File: config.mk
export PLATFORM = asap7
export DESIGN_NAME = mux_4to1
export DESIGN_NICKNAME = d
export VERILOG_FILES = /design/src/rtl/mux_4to1.sv
export SDC_FILE = /design/constraint.sdc
export NUM_CORES = 1
export LEC_CHECK = 0
export BUFFER_PORTS_ARGS = -buffer_cell BUFx2_ASAP7_75t_R
export CAP_MARGIN = 0
export CORE_MARGIN = 1
export CORE_UTILIZATION = 40
export CORNER = WC
export CTS_CLUSTER_SIZE = 16
export DETAILED_ROUTE_END_ITERATION = 16
export PLACE_DENSITY_LB_ADDON = 0.12
export SKIP_CTS_REPAIR_TIMING = 1
export SLEW_MARGIN = 15
export SYNTH_ARGS = -nofsm -noshare
export SYNTH_HDL_FRONTEND = slang
export SYNTH_SLANG_ARGS = --single-unit
File: constraint.sdc
# times in ps, capacitances in fF
create_clock -name clk -period 1060 [get_ports clk]
set_clock_uncertainty 20 [all_clocks]
set_input_delay 212 -clock clk [delete_from_list [all_inputs] [get_ports clk]]
set_output_delay 212 -clock clk [all_outputs]
set_load 1 [all_outputs]
File: src/rtl/mux_4to1.sv
// 4:1 selector with a zero-latency combinational output, an enable-captured
// registered copy, and per-input saturating selection counters that can be
// read back for debug.
module mux_4to1 #(
    parameter int WIDTH = 1,
    parameter int CNT_W = 8
) (
    input  logic             clk,
    input  logic             rst,
    input  logic             en,
    input  logic [1:0]       sel,
    input  logic [WIDTH-1:0] in0,
    input  logic [WIDTH-1:0] in1,
    input  logic [WIDTH-1:0] in2,
    input  logic [WIDTH-1:0] in3,
    output logic [WIDTH-1:0] out,
    output logic [WIDTH-1:0] out_q,
    output logic             out_vld,
    input  logic             cnt_clr,
    input  logic [1:0]       cnt_rd_sel,
    output logic [CNT_W-1:0] cnt_rd_data
);

    localparam logic [CNT_W-1:0] CNT_ONE = CNT_W'(1);
    localparam logic [CNT_W-1:0] CNT_MAX = '1;

    logic [CNT_W-1:0] cnt [4];

    // Combinational selection; every sel code maps to an input, so no default arm.
    always_comb begin
        out = in0;
        case (sel)
            2'b00: out = in0;
            2'b01: out = in1;
            2'b10: out = in2;
            2'b11: out = in3;
        endcase
    end

    // Registered copy of the selection, loaded under en; out_vld echoes en one cycle later.
    always_ff @(posedge clk) begin
        if (rst) begin
            out_q   <= '0;
            out_vld <= 1'b0;
        end else begin
            out_vld <= en;
            if (en) begin
                out_q <= out;
            end
        end
    end

    // Selection counters: reset and clear win over a same-cycle increment; saturate at max.
    always_ff @(posedge clk) begin
        if (rst || cnt_clr) begin
            for (int i = 0; i < 4; i++) begin
                cnt[i] <= '0;
            end
        end else if (en && (cnt[sel] != CNT_MAX)) begin
            cnt[sel] <= cnt[sel] + CNT_ONE;
        end
    end

    // Debug read port reflects post-edge counter state.
    assign cnt_rd_data = cnt[cnt_rd_sel];

endmodule

==> qor.yml, run 1 <==
synthesis:
  synth_area_sq_um: 37.31
  avgSynthCellArea_sq_um: 0.1252
  synth_compound_area_share_pct: 37.01
  synth_top_cell_by_area: "DFFHQNx1"
  synth_nets: 310
  synth_cell_types: 37
  yosys_warnings: 1
  synth_cells: 298
  ys_seq_elements: 34
  seq_area_frac_synth_pct: 26.57
  synth_comb_area_leader: "compound AO/OA/AOI/OAI gates"
  yosys-top-cells-area: "DFFHQNx1 27%, OA211x2 8.8%, AO21x1 6.1%"
  synth_top_area_share_pct: 26.57
  synthArstFlopShare_pct: 0
  synth-simple-area-share_pct: 20.98
  synth_ff_type: "DFFHQNx1"
  synthAdderAreaFrac_pct: 0
  synth_xor_area_share_pct: 1.719
status:
  status: "finished clean"
setup_path:
  crit_arrival_ps: 516
  crit_type: "in -> out"
  path_delay_family: "buffers and inverters"
  path_buf_inv: 3
  end_kind: "output port"
  slowest_delay_ps: 85
  startpoint_type: "primary input"
  crit_path_max_fanout: 22
  crit_path_frequent_cell: "BUFx2"
  crit_chain: "BUFx2 > INVx3 > OA211x2 > NOR2x1 > BUFx2"
  critical-path-slowest-cell: "OA211x2"
  required_ps: 828
pwr:
  comb_power_share_pct: 21.7
  p_leak_uw: 0.4397
  total_power_uw: 62.49
  clock_power_share_pct: 28.9
  power_density_nw_per_um2: 1618
  ir_drop_mv: 0.5325
  p_int_uw: 43.94
  p_sw_uw: 18.11
  p_seq_share_pct: 49.4
  p_sw_share_pct: 28.98
cts:
  cts.sinks: 34
  cts_max_path_buffers: 2
  cts_max_level: 2
  cts.clk_slew.worst_paths_ps: 51
  clk_latency_ps: 78
  cts_root_buf: "BUFx2"
  cts_inserted_buffers: 5
  cts_tree: "done"
timing:
  rsz0062_at_grt: "no"
  worst_pin_slew_ps: 216.9
  post-route-period-util_pct: 70.59
  fmax_mhz: 1337
  setup_tns_ps: 0
  period_needed_ps: 748.2
  slew_viol_final: 0
  setup-violations-final: 0
  hold_viol_final: 0
  max-slew-margin-rel_pct: 32.22
routing:
  routed_via_density: 7.230
  wire_per_inst_microns: 2.249
  postRouteAntennaNets: 0
  drt_iter0_drc: 67
  m2_length_microns: 357
  vias: 2639
  wl_m3_microns: 397
  drc_errors: 0
  wl_m4_microns: 54
  drt_wl_total_microns: 821
  dr.pass1.iters: 4
finish:
  final_cell_area_sq_um: 38.61
  nFillCells: 476
  diodes: 0
  seqCellArea_sq_um: 9.914
  mostFrequentLayoutCells: "34 x DFFHQNx1, 32 x INVx1, 28 x OA211x2, 27 x BUFx2, 26 x AO21x1"
  fin_cells: 365
  synthToLayoutAreaGrowth_pct: 3.478
  nNetsFinal: 306
  multi_input_area_sq_um: 22.28
  final_common_cell: "DFFHQNx1"
  layout-drive-gt1-share_pct: 37.29
floorplanning:
  die_h_microns: 11.66
  fp-row-count: 35
  pin_count: 23
  die_w_microns: 11.66
  core-area_sq_um: 90.83
  fp.dieArea_sq_um: 135.9
  start_util_pct: 41.08
place:
  port_buffers: 22
  placed_area_sq_um: 37.46
  place.gp.congestion: 0.5299
  dp_cells: 355
  dpl.hpwl_microns: 576.5
run:
  drv_cap: 0
global_routing:
  grt_pass1_wl_microns: 1259
  grt_pass1_vias: 2384
  grt_remaining_overflow: 0
  grt_max_degree: 38
  grt_usage_pct: 7.368
min_path:
  min_path_type: "reg -> reg"
cell type report:
cell class	count	area share, %
flip-flops and latches	34	25.68
clock buffers	8	1.850
multi-input cells	195	57.70
well taps	70	5.287
repair buffers	24	5.287
inverters	34	4.192
worst register-to-register path, stage by stage (launching register included):
cell and delay, ps:
DFFHQNx1 105, AND2x2 48, AO211x2 42, AO222x2 67, OR5x1 111, AO21x1 88, AO21x2 58
cell families after synthesis:
group,after synthesis
AO/OA/AOI/OAI,107
AND/OR/NAND/NOR,84
buffers and inverters,69
flip-flops,34
XOR/XNOR,4
state kept, by name, summed over array words and instances (netlist names):
| register | count |
|---|---|
| out_q | 1 |
| out_vld | 1 |
| cnt | 32 |
worst paths after layout:
| kind | from | endpoint | slack [ps] | cells past startpoint |
|---|---|---|---|---|
| min | cnt[3][3] | cnt[3][3] | 59 | 1 |
| min reg2reg | cnt[3][3] | cnt[3][3] | 59 | 1 |
| max reg2reg | cnt[1][0] | cnt[3][2] | 522 | 6 |
| max | sel[1] | out | 312 | 5 |
per-stage QoR:
| step | util [%] | worst slack [ps] | hold WS, ps |
|---|---|---|---|
| after floorplan | - | 412.9 | 55.28 |
| after global placement | 41.24 | 252.5 | 58.65 |
| after detailed placement | 41.24 | 255.5 | 59.35 |
| after CTS | 42.02 | 313.2 | 59.23 |
| after global routing | 42.50 | 296.8 | 61.02 |
| final | 42.50 | 311.8 | 58.68 |
layer usage:
| metal | share of wire [%] | GRT usage (%) |
|---|---|---|
| M4 | 6.6 | 1.862 |
| M7 | 0 | 0 |
| M2 | 43 | 18.13 |
| M5 | 1.5 | 1.133 |
| M6 | 0 | 0 |
| M3 | 48 | 14.53 |
synthesized netlist by cell type (2+ instances only):
cell / count
INVx1: 32
AO211x2: 8
BUFx2: 16
BUFx12f: 3
AO21x2: 3
BUFx6f: 2
AND5x1: 2
AO31x2: 4
DFFHQNx1: 34
XNOR2x2: 4
OAI22x1: 6
AND4x1: 3
OA211x2: 28
NAND2x1: 25
AO21x1: 26
OAI21x1: 3
NOR2x1: 20
OA222x2: 2
AND3x1: 2
AND2x2: 15
AOI211x1: 7
OA21x2: 4
OR3x1: 9
AO32x1: 13
BUFx3: 13
OR2x2: 3
power groups by stage:
stage | sequential, uW | clock [uW] | combinational, uW
finish | 30.9 | 18.0 | 13.6
detailed placement | 32.2 | 0 | 13.3
global placement | 32.2 | 0 | 13.4
CTS | 30.9 | 18.1 | 13.4
floorplan | 32.1 | 0 | 11.9
global route | 30.9 | 19.0 | 14.3
(Power assumes the default switching activity.)
==> inputs of run 2 (changes only) <==
Clock period 1060 ps to 760 ps, I/O delays scaled along.
==> run 2 against run 1 <==
Die area unchanged. Cell count up 0.82%. Worst hold slack worse by 0.58 ps. Via count up 0.99%. Power up 41%. Utilization about the same. Sequential power up 39%. Global-route usage about the same. Critical path type is now in -> reg. Largest cell class unchanged.
==> qor.yml, run 2 (synthesis gave the netlist of run 1 again) <==
timing:
  worst_pin_slew_ps: 222.6
  period_needed_ps: 603.9
  post-route-period-util_pct: 79.46
  rsz0062_at_grt: "no"
  setup-violations-final: 0
  max-slew-margin-rel_pct: 30.43
  setup_tns_ps: 0
  fmax_mhz: 1656
  hold_viol_final: 0
  slew_viol_final: 0
finish:
  postLayoutCoreUtil_pct: 42.47
  top_register: "cnt"
  largest_reg_flops: 32
  nFillCells: 461
  synthToLayoutAreaGrowth_pct: 3.400
  nNetsFinal: 309
  diodes: 0
  reg.largest.list: "cnt (32), out_q (1), out_vld (1)"
  final_common_cell: "DFFHQNx1"
  layout-drive-gt1-share_pct: 37.92
  mostFrequentLayoutCells: "34 x DFFHQNx1, 33 x BUFx2, 32 x INVx1, 28 x OA211x2, 26 x AO21x1"
global_routing:
  grt_max_degree: 33
  grt_remaining_overflow: 0
  grt_usage_pct: 7.322
  grt_pass1_wl_microns: 1246
  grt_pass1_vias: 2395
pwr:
  ir_drop_mv: 0.6838
  p_leak_uw: 0.4376
  power_density_nw_per_um2: 2291
floorplanning:
  start_util_pct: 41.08
  pin_count: 23
  fp.dieArea_sq_um: 135.9
  die_w_microns: 11.66
  fp-row-count: 35
  die_h_microns: 11.66
  core-area_sq_um: 90.83
setup_path:
  critical-path-slowest-cell: "BUFx2"
  path_delay_family: "simple AND/OR/NAND/NOR gates"
  path_buf_inv: 2
  crit_type: "in -> reg"
  crit_path_max_fanout: 20
  slowest_delay_ps: 85
  crit_path_frequent_cell: "BUFx2"
  crit_chain: "BUFx2 > BUFx2 > NAND2x1 > OA211x2 > OA22x2 > AND5x2 > OR3x1 > OAI22x1"
  crit_cells: 8
  r2r_slack_ps: 241
  crit_arrival_ps: 635
  end_kind: "flip-flop"
  required_ps: 791
  r2r_cells: 6
  startpoint_type: "primary input"
routing:
  drt_iter0_drc: 84
  postRouteAntennaNets: 0
  vias: 2665
  drt_wl_total_microns: 807
  drc_errors: 0
  wire_per_inst_microns: 2.193
  dr.pass1.iters: 4
  routed_via_density: 7.242
status:
  status: "finished clean"
cts:
  cts.sinks: 34
  cts_tree: "done"
  cts_max_level: 2
  clk_latency_ps: 78
  cts_inserted_buffers: 5
  cts_root_buf: "BUFx2"
  cts.clk_slew.worst_paths_ps: 49
  cts_max_path_buffers: 2
place:
  place.gp.congestion: 0.5572
  dpl.hpwl_microns: 590.8
  port_buffers: 22
run:
  drv_cap: 0
min_path:
  hold_depth: 1
  min_path_type: "reg -> reg"
## run 2: cell type report
type / count / area [sq um] / area share [%]
clock buffers: 8 / 0.7582 / 1.965
repair buffers: 27 / 1.968 / 5.102
well taps: 70 / 2.041 / 5.291
inverters: 34 / 1.618 / 4.195
multi-input cells: 195 / 22.28 / 57.75
flip-flops and latches: 34 / 9.914 / 25.70
## run 2: metrics by stage
stage | worst slack, ps | hold WS (ps) | power (uW) | cell area, sq um | instances
after floorplan | 193.5 | 55.28 | 61.25 | 37.31 | 298
after global placement | 79.89 | 58.70 | 63.41 | 37.82 | 360
after detailed placement | 80.45 | 59.13 | 63.35 | 37.82 | 360
after CTS | 160.4 | 58.45 | 88.69 | 38.58 | 368
after global routing | 146.0 | 61.37 | 90.64 | 38.58 | 368
final | 156.1 | 58.10 | 88.37 | 38.58 | 368
## run 2: power breakdown
group          leakage [uW]  internal, uW  switching (uW)
logic                 0.339          7.81            10.3
registers            0.0867          42.4           0.564
clock network        0.0118          12.4            14.5
## run 2: final timing paths
kind,start,to
setup / recovery,sel[0],cnt[3][3]
hold / removal,cnt[3][3],cnt[3][3]
setup reg to reg,cnt[1][1],cnt[1][5]
hold reg to reg,cnt[3][3],cnt[3][3]
## run 2: per-layer routing
metal  track usage, %  up-vias  wire length, microns
M7                  0        -                     0
M6                  0        0                     0
M5              1.255        0                    12
M4              1.921       14                    53
M3              14.75      117                   389
M2              17.47     1485                   351
M1                  -     1049                     -
